$ cat src/rtl/ram_memory_game.sv
// ram_memory_game: memory-tester game run after the password block grants
// RAM_access. Each round fills an 8x4 register RAM from an 8-bit LFSR,
// flashes the symbols on the display, then checks the player's entries and
// keeps a saturating score until logout.
// Optional build macro: GAME_TIMEOUT_EN adds an entry timeout of
// TIMEOUT_CYCLES cycles in the ENTER phase; without it ENTER waits forever.
//
// Display qualifier: display_valid is high exactly while display carries a
// sequence symbol; display is forced to 0 whenever display_valid is low.
// There is no back-pressure, so the viewer must sample every shown cycle.

module ram_memory_game #(
  parameter int         SEQ_LEN        = 4,
  parameter int         SHOW_CYCLES    = 8,
  parameter logic [7:0] LFSR_SEED      = 8'hA5,
  parameter int         TIMEOUT_CYCLES = 64
) (
  input  logic       clock,
  input  logic       rst,
  input  logic       RAM_access,
  input  logic       rng_button,
  input  logic       enter_button,
  input  logic       log_out,
  input  logic [3:0] toggle_entry,
  output logic [3:0] display,
  output logic       display_valid,
  output logic       busy,
  output logic       round_pass,
  output logic       round_fail,
  output logic [3:0] score
);

  typedef enum logic [2:0] {
    S_IDLE,
    S_GEN,
    S_SHOW,
    S_GAP,
    S_ENTER,
    S_PASS,
    S_FAIL
  } state_t;

  localparam logic [2:0] LAST_IDX = 3'(SEQ_LEN - 1);
  localparam int CW = $clog2(SHOW_CYCLES + 1);
  localparam logic [CW-1:0] SHOW_LAST = CW'(SHOW_CYCLES - 1);

  state_t        state;
  logic [7:0]    lfsr;
  logic          rng_q;
  logic          enter_q;
  logic          rng_edge;
  logic          enter_edge;
  logic [2:0]    idx;
  logic [CW-1:0] cnt;
  logic [3:0]    mem [0:7];

`ifdef GAME_TIMEOUT_EN
  localparam int TW = $clog2(TIMEOUT_CYCLES + 1);
  localparam logic [TW-1:0] TMO_LAST = TW'(TIMEOUT_CYCLES - 1);
  logic [TW-1:0] tmo_cnt;
`else
  logic [31:0] unused_timeout_cfg;
  assign unused_timeout_cfg = 32'(TIMEOUT_CYCLES);
`endif

  assign rng_edge   = rng_button & ~rng_q;
  assign enter_edge = enter_button & ~enter_q;

  // Free-running Fibonacci LFSR, x^8+x^6+x^5+x^4+1; the seed is non-zero so it never locks up
  always_ff @(posedge clock) begin
    if (!rst) lfsr <= LFSR_SEED;
    else      lfsr <= {lfsr[6:0], lfsr[7] ^ lfsr[5] ^ lfsr[4] ^ lfsr[3]};
  end

  // Previous-cycle copies of the buttons for rising-edge detection
  always_ff @(posedge clock) begin
    if (!rst) begin
      rng_q   <= 1'b0;
      enter_q <= 1'b0;
    end else begin
      rng_q   <= rng_button;
      enter_q <= enter_button;
    end
  end

  // Symbol RAM: filled one entry per cycle while generating; contents survive reset
  always_ff @(posedge clock) begin
    if (rst && (state == S_GEN)) mem[idx] <= lfsr[3:0];
  end

  // Game FSM with registered outputs; logout beats access loss beats normal flow
  always_ff @(posedge clock) begin
    if (!rst) begin
      state         <= S_IDLE;
      idx           <= 3'd0;
      cnt           <= '0;
      display       <= 4'd0;
      display_valid <= 1'b0;
      busy          <= 1'b0;
      round_pass    <= 1'b0;
      round_fail    <= 1'b0;
      score         <= 4'd0;
`ifdef GAME_TIMEOUT_EN
      tmo_cnt       <= '0;
`endif
    end else if (log_out || !RAM_access) begin
      state         <= S_IDLE;
      idx           <= 3'd0;
      cnt           <= '0;
      display       <= 4'd0;
      display_valid <= 1'b0;
      busy          <= 1'b0;
      round_pass    <= 1'b0;
      round_fail    <= 1'b0;
      if (log_out) score <= 4'd0;
    end else begin
      case (state)
        S_IDLE: begin
          if (rng_edge) begin
            state      <= S_GEN;
            idx        <= 3'd0;
            round_pass <= 1'b0;
            round_fail <= 1'b0;
            busy       <= 1'b1;
          end
        end
        S_GEN: begin
          if (idx == LAST_IDX) begin
            // First symbol goes out on the same edge as the last write;
            // with a one-symbol sequence it is the value being written now.
            state         <= S_SHOW;
            idx           <= 3'd0;
            cnt           <= '0;
            display       <= (idx == 3'd0) ? lfsr[3:0] : mem[0];
            display_valid <= 1'b1;
          end else begin
            idx <= idx + 3'd1;
          end
        end
        S_SHOW: begin
          if (cnt == SHOW_LAST) begin
            state         <= S_GAP;
            cnt           <= '0;
            display       <= 4'd0;
            display_valid <= 1'b0;
          end else begin
            cnt <= cnt + 1'b1;
          end
        end
        S_GAP: begin
          if (cnt == SHOW_LAST) begin
            cnt <= '0;
            if (idx == LAST_IDX) begin
              state <= S_ENTER;
              idx   <= 3'd0;
`ifdef GAME_TIMEOUT_EN
              tmo_cnt <= '0;
`endif
            end else begin
              state         <= S_SHOW;
              idx           <= idx + 3'd1;
              display       <= mem[idx + 3'd1];
              display_valid <= 1'b1;
            end
          end else begin
            cnt <= cnt + 1'b1;
          end
        end
        S_ENTER: begin
          if (enter_edge) begin
`ifdef GAME_TIMEOUT_EN
            tmo_cnt <= '0;
`endif
            if (toggle_entry != mem[idx]) begin
              state <= S_FAIL;
              busy  <= 1'b0;
            end else if (idx == LAST_IDX) begin
              state <= S_PASS;
              busy  <= 1'b0;
            end else begin
              idx <= idx + 3'd1;
            end
          end
`ifdef GAME_TIMEOUT_EN
          else if (tmo_cnt == TMO_LAST) begin
            state <= S_FAIL;
            busy  <= 1'b0;
          end else begin
            tmo_cnt <= tmo_cnt + 1'b1;
          end
`endif
        end
        S_PASS: begin
          round_pass <= 1'b1;
          score      <= (score == 4'd15) ? 4'd15 : score + 4'd1;
          state      <= S_IDLE;
        end
        S_FAIL: begin
          round_fail <= 1'b1;
          state      <= S_IDLE;
        end
        default: begin
          state <= S_IDLE;
          busy  <= 1'b0;
        end
      endcase
    end
  end

endmodule

$ cat config.mk
export PLATFORM = ihp-sg13g2
export DESIGN_NAME = ram_memory_game
export DESIGN_NICKNAME = d
export VERILOG_FILES = /design/src/rtl/ram_memory_game.sv
export SDC_FILE = /design/constraint.sdc
export NUM_CORES = 1
export LEC_CHECK = 0
export BUFFER_PORTS_ARGS = -buffer_cell sg13g2_buf_2
export CORE_ASPECT_RATIO = 1.4
export CORE_UTILIZATION = 60
export CTS_CLUSTER_DIAMETER = 80
export DETAILED_ROUTE_END_ITERATION = 10
export GPL_ROUTABILITY_DRIVEN = 0
export PLACE_DENSITY = 0.81
export SLEW_MARGIN = 5
export SYNTH_ARGS = -nofsm -noshare
export SYNTH_HDL_FRONTEND = slang
export SYNTH_SLANG_ARGS = --single-unit
$ cat constraint.sdc
create_clock -name clock -period 2.9 [get_ports clock]
set_input_delay 0.145 -clock clock [delete_from_list [all_inputs] [get_ports clock]]
set_output_delay 0.145 -clock clock [all_outputs]
set_load 0.05 [all_outputs]
Word level (Yosys, flattened, before mapping)
Memories as Yosys holds them, arrays and structs flattened. A register that Yosys moved wholly into a read port is not among the register bits.
Cells that the tools add are included.
{"block": "word_totals", "reg_bits": 32, "output_inout_bits": 12, "mem_count": 1, "mem_bits_rw": 32, "word_cells": 113}
{"block": "classes", "n_eq_ne": 20, "add_sub_neg": 3, "bitwise": 9, "n_mux": 46, "n_reduce_logical": 22}
{"memory": "mem", "words": 8, "word_bits": 4, "rd": 3, "rd_ports_with_merged_regs": 1, "wr": 1, "line": "55", "source": "logic [3:0] mem [0:7];"}
{"cell": "$mux 3", "n": 16}
{"cell": "$mux 4", "n": 11}
{"cell": "$ne 2x2->1 const B", "n": 8}
{"cell": "$pmux 3 s5", "n": 1}
{"cell": "$pmux 3 s4", "n": 1}
{"cell": "$pmux 4 s3", "n": 1}
{"cell": "$reduce_and 6->1", "n": 2}
{"cell": "$mux 1", "n": 11}
{"cell": "$eq 3x2->1 const B", "n": 3}
{"cell": "$eq 3x3->1 const B", "n": 3}
{"cell": "$add 4x1->4 const B", "n": 2}
{"cell": "$pmux 4 s2", "n": 1}
{"cell": "$reduce_and 2->1", "n": 4}
{"cell": "$reduce_bool 2->1", "n": 4}
{"cell": "$logic_not 3->1", "n": 2}
{"cell": "$pmux 1 s3", "n": 2}
{"cell": "$reduce_and 5->1", "n": 1}
{"cell": "$reduce_or 5->1", "n": 1}
{"cell": "$eq 4x3->1 const B", "n": 1}
{"cell": "$eq 4x4->1 const B", "n": 1}
{"cell": "$ne 4x4->1", "n": 1}
{"cell": "$not 1->1", "n": 4}
{"cell": "$pmux 1 s2", "n": 2}
{"cell": "$reduce_and 4->1", "n": 1}
{"cell": "12 further kinds", "n": 16}

Depth between registers and ports, before layout
Gate-level depths: netlist of the first run.
{"block": "depth", "depth_word": 7, "ltp_mapped": 9, "ltp_nobuf": 6}

Worst setup path before layout of the first run
Ideal clock, no wire load.
{"block": "synth_path", "path_kind": "reg-to-reg", "start": "reg with a tool-made name", "end": "reg with a tool-made name", "arrival_ns": 1.303, "synth_period_minus_slack_ns": 1.440, "path_stages_with_launch": 8, "setup_slack_ns": 1.460, "required_ns": 2.763, "cell_sequence": "dfrbpq_1 -> buf_16 -> mux2_1 -> mux4_1 -> xnor2_1 -> nand4_1 -> mux2_1 -> nand4_1"}

==> run_results.csv, run 1 <==
group,metric,value,unit
final_layout,final_cell_mix,"dfrbpq_1, tiehi, mux2_1",
grt,grt_max_degree,17,
drt,wl_metal2,6240,microns
drt,dr.pass1.iters,4,
clocking,clk_path_buf_depth,2,
worst_hold_path,whs_path_depth,3,
timing,drv_fanout,1,
synth,synth_cells,320,
drt,drtIter0Drc,161,
die,io_pins,22,
power,pwr-share-seq,61.6,%
setup_path,cp.arrival,2.06,ns
die,dieWidth,123,microns
drt,wire_per_inst,25.6,microns
drt,vias_per_cell,6.15,
power,intPower,1.78,mW
synth,synth.area.mux_share,23.1,%
timing,setup_viol,0,
timing,relSlewSlack,78.1,%
die,rows,32,
clocking,cts_tree,"done",
grt,grt_pass1_wl,18100,microns
power,swShare,16.1,%
clocking,cts_resized,0,
timing,period_needed,1.87,ns
drt,route.detailed.drc,0,
power,ir_drop,3300,uV
die,coreArea,10600,sq um
clocking,cts_inserted_buffers,17,
clocking,cts.sinks,67,
power,p_leak,232,nW
synth,yosys.area_share.xor_xnor,1.77,%
grt,grt.total_usage,8.40,%
synth,synth_cell_type_count,34,
final_layout,nets,437,
drt,ant_nets,0,
place,dp_hpwl,8410,microns
final_layout,final_cell_count_no_fill,438,
die,die-area,19600,sq um
synth,synth_comb_area_leader,"multiplexers",
setup_path,crit_type,"flip-flop to flip-flop",
timing,drv_slew,0,
synth,syn_avg_cell_area,20.5,sq um
final_layout,fillers,467,
drt,drt-total-wl,11200,microns
timing,fmax,0.535,GHz
setup_path,ff2ff_path_depth,7,
timing,hold_viol,0,
synth,ys_top_cells_by_area,"dfrbpq_1, mux2_1, mux4_1",
synth,synth_compound_area_share,5.86,%
die,fp.dieH,159,microns
status,violations,"fanout limit",
grt,overflow,0,
timing,tightest_slew,0.549,ns
power,combPwrFrac,5.7,%
power,clkPwrFrac,32.7,%
worst_hold_path,hp-start,"RAM_access",
power,p_sw,0.340,mW
synth,synth-seq-cells,67,
status,run_status,"finished with violations",
power,power.total,2.12,mW
timing,rsz0062_at_grt,"false",
power,power_density,277,nW/um^2
synth,yosys_most_used_dff,"dfrbpq_1",
place,dp.cells,405,
setup_path,startpoint_type,"flip-flop",
drt,routed.top_layer,"Metal5",
worst_hold_path,hold_class,"input pin to flip-flop",
drt,vias,2693,
synth,yosys_warnings,1,
grt,grt_pass1_vias,2684,
synth,yosys.area.top_type,"dfrbpq_1",
clocking,clk_pin_slew_worst_paths,0.03,ns
synth,ys_seq_area_share,50.1,%
die,start_util,61.7,%
synth,yosys.area.top_type_share,50.1,%
grt,antenna_found_initial,0,
place,io_buffer_count,21,
clocking,clk_root_buffer_cell,"buf_4",
synth,syn-cell-area,6560,sq um
die,n_tap_cell,0,
final_layout,multi_input_comb_area,3000,sq um
final_layout,n_antenna_cell,0,
final_layout,register_area,3280,sq um
drt,routed-wl-metal4,638,microns
final_layout,syn2layout_area_growth,16.5,%
final_layout,drive_gt1_share,9.59,%
drt,wl_metal3,4290,microns
setup_path,cp_data_required_time,3.09,ns
synth,synth-simple-area-share,15.0,%
setup_path,critical_path.max_fanout,8,
timing,fin_crit_sh,64.4,%
clocking,cts_htree_levels,4,
clocking,insertion_delay,0.33,ns
setup_path,critical_path.endpoint_type,"flip-flop",
timing,tns,0,ns
run,maxCapViolations,0,
timing,skew,0.00707,ns
## path summary, 6_finish.rpt
| kind | end | slack, ns |
|---|---|---|
| setup / recovery | idx[1] | 1.03 |
| hold / removal | round_fail | 0.06 |
| setup reg to reg | idx[1] | 1.03 |
| hold reg to reg | lfsr[7] | 0.28 |
## what timing repair did
item | in CTS | in global routing
hold buffers | 3 | 0
setup buffers | 0 | 0
endpoints found under the hold margin | 3 | 0
## power by group through the flow
stage / combinational [mW] / clock (mW) / sequential [mW]
final: 0.121 / 0.692 / 1.30
after global routing: 0.133 / 0.747 / 1.30
after CTS: 0.118 / 0.706 / 1.30
after detailed placement: 0.115 / 0 / 1.32
after global placement: 0.113 / 0 / 1.31
after floorplan: 0.0959 / 0 / 1.30
## cell usage after synthesis (3+ instances only)
cell,n
a21oi_1,15
nand2_1,15
buf_1,10
nand2b_1,9
dfrbpq_1,67
and2_1,17
o21ai_1,14
nand3_1,11
nor2b_1,9
buf_2,4
a22oi_1,6
mux2_1,52
mux4_1,14
buf_4,3
xor2_1,3
nor3_1,12
nor2_1,21
inv_1,8
nand4_1,4
xnor2_1,5
nand3b_1,4
## worst max-delay path, stage by stage, from the launching register on
cell and delay, ns:
dfrbpq_1 0.24, buf_1 0.28, mux4_1 0.30, mux2_1 0.14, xnor2_1 0.09, nand4_1 0.36, mux2_1 0.22, nand4_1 0.10
## metrics by stage
| stage | hold WS (ns) | instance area, sq um | util, % | setup slack, ns |
|---|---|---|---|---|
| final | 0.0590 | 7640 | 71.9 | 1.03 |
| after global routing | 0.0341 | 7640 | 71.9 | 0.911 |
| after CTS | 0.0356 | 7640 | 71.9 | 1.03 |
| after detailed placement | 0.269 | 7130 | 67.1 | 1.04 |
| after global placement | 0.257 | 7130 | 67.1 | 1.11 |
| after floorplan | 0.232 | 7040 | - | 1.46 |
## layout make-up
type / count / area share, %
Timing Repair Buffer: 41 / 4.75
Clock buffer: 17 / 5.13
Tie cell: 67 / 6.36
Multi-Input combinational cell: 225 / 39.3
Inverter: 8 / 0.570
Sequential cell: 67 / 43.0
Clock inverter: 13 / 0.926
## cells by family after synthesis
group           Yosys count
xor+xnor                  8
mux                      68
simple gates            110
buf+inv                  27
flops                    67
compound gates           39
other cells               1
## state kept, by name (all words and copies together) (netlist names), 3 cells and up, named ones only
| register | count |
|---|---|
| state | 3 |
| cnt | 4 |
| mem | 32 |
| idx | 3 |
| display | 4 |
| score | 4 |
| lfsr | 8 |
## layer usage
metal,vias up,GRT usage [%]
Metal5,-,0
Metal1,1378,-
Metal2,1220,24.1
Metal4,2,0
Metal3,93,11.2
Note: power is estimated with default switching activity, not from simulation.
==> run 2: changes to the inputs <==
--- a/config.mk
+++ b/config.mk
@@ -7,11 +7,11 @@
 export LEC_CHECK = 0
 export BUFFER_PORTS_ARGS = -buffer_cell sg13g2_buf_2
 export CORE_ASPECT_RATIO = 1.4
-export CORE_UTILIZATION = 60
+export CORE_UTILIZATION = 54
 export CTS_CLUSTER_DIAMETER = 80
 export DETAILED_ROUTE_END_ITERATION = 10
 export GPL_ROUTABILITY_DRIVEN = 0
-export PLACE_DENSITY = 0.81
+export PLACE_DENSITY = 0.77
 export SLEW_MARGIN = 5
 export SYNTH_ARGS = -nofsm -noshare
 export SYNTH_HDL_FRONTEND = slang
==> constraint.sdc (replaced) <==
create_clock -name clock -period 1.55 [get_ports clock]
set_input_delay 0.0775 -clock clock [delete_from_list [all_inputs] [get_ports clock]]
set_output_delay 0.0775 -clock clock [all_outputs]
set_load 0.05 [all_outputs]
==> run 2 against run 1 <==
Net effect: die area is 8.3% higher; the flow still finishes with violations (fanout limit); sequential cell count unchanged; total power is 89% higher; register-to-register slack worse by 0.93 ns; largest cell class unchanged; hold slack improved by 0.017 ns; utilization shrank 6.0 points; global-route usage decreased by 0.31 points; cell area up 2.7%; maximum frequency up 29%.
==> run_results.csv, run 2 (synthesis results as in run 1) <==
group,metric,value,unit
status,run_status,"finished with violations",
power,swShare,16.6,%
timing,fmax,0.690,GHz
setup_path,critical_path.endpoint_type,"flip-flop",
setup_path,cpMostUsedCell,"nand4_1",
power,clkPwrFrac,33.0,%
timing,skew,0.00704,ns
timing,fin_crit_sh,93.5,%
timing,rsz0062_at_grt,"false",
die,start_util,55.1,%
setup_path,path_buf_inv,2,
power,combPwrFrac,5.9,%
clocking,clk_path_buf_depth,2,
status,violations,"fanout limit",
drt,dr.pass1.iters,4,
setup_path,max_stage_delay,0.23,ns
die,fp.dieH,165,microns
clocking,cts.sinks,67,
die,rows,34,
timing,tightest_slew,0.296,ns
timing,period_needed,1.45,ns
power,p_sw,0.664,mW
final_layout,reg_top3,"mem: 32 flops, lfsr: 8 flops",
setup_path,cp_top_family,"multiplexers",
drt,vias,2744,
grt,grt_pass1_wl,18500,microns
timing,setup_viol,0,
timing,tns,0,ns
grt,grt_pass1_vias,2749,
die,n_tap_cell,0,
die,dieWidth,128,microns
setup_path,cp_slowest_cell,"dfrbpq_2",
grt,antenna_found_initial,0,
final_layout,largest_reg_flops,32,
power,p_leak,297,nW
clocking,insertion_delay,0.34,ns
final_layout,final_cell_mix,"tiehi, dfrbpq_1, mux2_1",
timing,drv_slew,0,
setup_path,crit_type,"flip-flop to flip-flop",
die,io_pins,22,
setup_path,crit_chain,"buf_8 > mux2_2 > mux4_1 > xnor2_1 > nand4_1 > buf_2 > mux2_1 > nand4_1",
final_layout,n_antenna_cell,0,
worst_hold_path,hold_class,"input pin to flip-flop",
clocking,clk_pin_slew_worst_paths,0.03,ns
die,die-area,21200,sq um
drt,vias_per_cell,5.99,
grt,overflow,0,
setup_path,critical_path.max_fanout,8,
clocking,clk_root_buffer_cell,"buf_4",
setup_path,startpoint_type,"flip-flop",
drt,drt-total-wl,11600,microns
die,coreArea,11900,sq um
timing,drv_fanout,1,
drt,drtIter0Drc,176,
final_layout,syn2layout_area_growth,19.7,%
clocking,postCtsSetupBuffers,0,
setup_path,cp.arrival,1.63,ns
place,io_buffer_count,21,
setup_path,cp_data_required_time,1.73,ns
clocking,cts_htree_levels,4,
clocking,cts_inserted_buffers,17,
final_layout,largest-register,"mem",
run,maxCapViolations,0,
timing,relSlewSlack,88.2,%
grt,grt.total_usage,8.09,%
power,intPower,3.33,mW
final_layout,nets,457,
drt,wire_per_inst,25.4,microns
drt,route.detailed.drc,0,
final_layout,final_common_cell,"tiehi",
power,pwr-share-seq,61.1,%
power,power.total,3.99,mW
clocking,cts_tree,"done",
power,ir_drop,8070,uV
place,dp_hpwl,8740,microns
drt,ant_nets,0,
power,power_density,509,nW/um^2
timing,hold_viol,0,
final_layout,drive_gt1_share,10.5,%
grt,grt_max_degree,17,
## run 2: changes by cell type in the layout (fill, tap and decap cells not counted), sizes merged
| cell | previous run | this run |
|---|---|---|
| buf | 55 | 72 |
| dlygate4sd3 | 3 | 6 |
## run 2: repair_timing
| action | in CTS | in global routing |
|---|---|---|
| endpoints found under the setup margin | 0 | 6 |
| hold buffers | 6 | 0 |
| resized for setup | 0 | 2 |
| endpoints found under the hold margin | 9 | 0 |
## run 2: area by class of cell
cell class                 instances  area (sq um)
fill                             574          4060
inverter                           8          43.5
tie                               67           486
clock inverter                    13          70.8
multi-input combinational        225          3000
timing repair buffer              61           570
clock buffer                      17           392
sequential                        67          3280
## run 2: metrics by stage
step	instance area [sq um]	util (%)	hold slack (ns)	cells	setup slack (ns)
floorplan	7040	-	0.164	386	0.110
global placement	7280	61.2	0.238	422	0.0785
detailed placement	7280	61.2	0.240	422	0.00327
CTS	7850	65.9	0.0693	458	0.00398
global route	7850	65.9	0.0952	458	0.00212
finish	7850	65.9	0.0761	458	0.101
## run 2: path summary, 6_finish.rpt
kind              from      end  slack (ns)  depth (start not counted)
max          flip-flop   idx[1]        0.10                          8
min                rst  lfsr[0]        0.08                          3
max reg2reg  flip-flop   idx[1]        0.10                          8
min reg2reg    lfsr[6]  lfsr[7]        0.28                          1
## run 2: worst reg2reg max path, delay by kind of cell (launching register included)
kind / cells / stage delay (ns)
muxes: 3 / 0.51
buffers and inverters: 2 / 0.25
DFF: 1 / 0.23
and+or+nand+nor: 2 / 0.22
xor gates and xnor gates: 1 / 0.09
## run 2: power groups by stage
stage	Combinational, mW	Clock (mW)	Sequential (mW)
after floorplan	0.179	0	2.44
after global placement	0.215	0	2.46
after detailed placement	0.221	0	2.46
after CTS	0.232	1.34	2.44
after global routing	0.260	1.40	2.44
final	0.237	1.32	2.44
## run 2: per-layer routing
layer,up-vias,track usage [%],routed length (microns)
Metal1,1416,-,-
Metal2,1228,23.4,6880
Metal3,100,10.2,4190
Metal4,0,0.315,559
Metal5,-,0,0
==> run 3: changes to the inputs <==
--- a/config.mk
+++ b/config.mk
@@ -12,6 +12,7 @@
 export DETAILED_ROUTE_END_ITERATION = 10
 export GPL_ROUTABILITY_DRIVEN = 0
 export PLACE_DENSITY = 0.77
+export SETUP_SLACK_MARGIN = 0.2
 export SLEW_MARGIN = 5
 export SYNTH_ARGS = -nofsm -noshare
 export SYNTH_HDL_FRONTEND = slang
==> run 3 against run 2 <==
Net effect: the run still ends with fanout limit unresolved; largest cell class unchanged; register-to-register slack improved by 0.04 ns; utilization increased by 0.56 points; die area unchanged; sequential cell count unchanged; highest routed layer is now Metal5.
==> run_results.csv, run 3 (synthesis results as in run 1) <==
group,metric,value,unit
status,run_status,"finished with violations",
status,violations,"fanout limit",
clocking,insertion_delay,0.33,ns
die,die-area,21200,sq um
power,intPower,3.33,mW
power,pwr-share-seq,61.1,%
worst_hold_path,hp-start,"RAM_access",
final_layout,largest_reg_flops,32,
setup_path,reg2reg_slack,0.14,ns
drt,routed-wl-metal4,689,microns
timing,rsz0062_at_grt,"true",
timing,period_needed,1.41,ns
drt,wire_per_inst,24.8,microns
drt,drtIter0Drc,191,
setup_path,critical_path.max_fanout,5,
clocking,clk_path_buf_depth,2,
grt,grt_max_degree,17,
drt,vias_per_cell,5.94,
timing,skew,0.00474,ns
final_layout,final_common_cell,"tiehi",
die,n_tap_cell,0,
grt,grt_pass1_vias,2727,
die,rows,34,
final_layout,post-route-util,66.5,%
final_layout,drive_gt1_share,13.4,%
power,ir_drop,3160,uV
setup_path,startpoint_type,"flip-flop",
final_layout,syn2layout_area_growth,20.7,%
place,dp.cells,420,
setup_path,ff2ff_path_depth,8,
final_layout,largest-register,"mem",
clocking,cts_inserted_buffers,17,
power,combPwrFrac,5.9,%
final_layout,fillers,575,
drt,wl_metal2,6450,microns
grt,grt_pass1_wl,18000,microns
die,io_pins,22,
timing,fmax,0.711,GHz
drt,route.detailed.drc,0,
setup_path,critical_path.endpoint_type,"flip-flop",
setup_path,cp_data_required_time,1.74,ns
timing,tns,0,ns
drt,wl_metal3,4310,microns
drt,drt-total-wl,11500,microns
grt,antenna_found_initial,0,
final_layout,nets,462,
die,coreArea,11900,sq um
power,p_leak,294,nW
timing,tightest_slew,0.243,ns
timing,setup_viol,0,
power,power_density,504,nW/um^2
timing,drv_fanout,1,
timing,fin_ws,0.144,ns
power,clkPwrFrac,33.0,%
clocking,cts.sinks,67,
timing,fin_crit_sh,90.7,%
setup_path,crit_type,"flip-flop to flip-flop",
drt,dr.pass1.iters,4,
worst_hold_path,hold_class,"input pin to flip-flop",
clocking,clk_root_buffer_cell,"buf_4",
place,io_buffer_count,21,
run,maxCapViolations,0,
final_layout,reg_top3,"mem: 32 flops, lfsr: 8 flops",
worst_hold_path,whs_path_depth,3,
drt,ant_nets,0,
die,fp.dieH,165,microns
clocking,cts_tree,"done",
timing,relSlewSlack,90.3,%
die,dieWidth,128,microns
timing,drv_slew,0,
grt,overflow,0,
timing,hold_viol,0,
timing,whs,0.0107,ns
power,p_sw,0.659,mW
place,dp_hpwl,8300,microns
final_layout,final_cell_mix,"tiehi, dfrbpq_1, mux2_1",
clocking,clk_pin_slew_worst_paths,0.03,ns
final_layout,n_antenna_cell,0,
place,preCtsSetupSlack,0.0856,ns
power,swShare,16.5,%
final_layout,final_cell_count_no_fill,463,
die,start_util,55.1,%
worst_hold_path,min_to,"idx[0]",
grt,grt.total_usage,7.99,%
drt,vias,2749,
clocking,cts_htree_levels,4,
setup_path,cp.arrival,1.59,ns
run 3: worst max path at each step:
stage,startpoint,endpoint,slack [ns],cells past startpoint
after floorplan,flip-flop,flip-flop,0.16,7
after global placement,flip-flop,flip-flop,0.13,8
after detailed placement,flip-flop,idx[1],0.09,8
after CTS,flip-flop,idx[1],0.15,8
after global routing,flip-flop,idx[1],0.06,8
final,flip-flop,flip-flop,0.14,8
run 3: layout make-up:
cell class                 count  area (sq um)  share of cell area [%]
sequential                    67          3290                    41.5
multi-input combinational    225          3020                    38.2
timing repair buffer          66           613                    7.75
tie                           67           486                    6.14
clock buffer                  17           392                    4.95
clock inverter                13          70.8                   0.894
inverter                       8          45.4                   0.573
run 3: stage by stage:
step	area [sq um]	power, mW
finish	7920	3.99
detailed placement	7260	2.68
CTS	7860	4.01
floorplan	7040	2.62
global route	7920	4.13
global placement	7260	2.68
run 3: layer usage:
metal	vias to the layer above	global-route usage, %	part of all wire (%)
Metal1	1424	-	-
Metal2	1216	22.0	56
Metal3	105	10.9	38
Metal4	4	0.382	6.0
Metal5	-	0	0.17
run 3: power groups by stage:
stage,Sequential [mW],Combinational [mW],Clock (mW)
2_1_floorplan,2.44,0.179,0
3_3_place_gp,2.46,0.212,0
3_5_place_dp,2.46,0.214,0
4_1_cts,2.44,0.227,1.34
5_1_grt,2.44,0.259,1.42
6_report,2.44,0.237,1.32
run 3: critical path: stages, from the launching register on:
cell and delay [ns]:
dfrbpq_2 0.21, buf_8 0.08, mux2_1 0.16, mux4_1 0.20
xnor2_1 0.12, nand4_1 0.12, buf_2 0.13, mux2_1 0.14
nand4_1 0.11
run 3: what timing repair did:
| action | 4_1_cts | 5_1_grt |
|---|---|---|
| hold endpoints to repair | 9 | 0 |
| hold buffers | 5 | 0 |
| resized for setup | 4 | 13 |
| setup buffers | 4 | 4 |
| pin swaps | 4 | 2 |
| endpoints found under the setup margin | 19 | 47 |
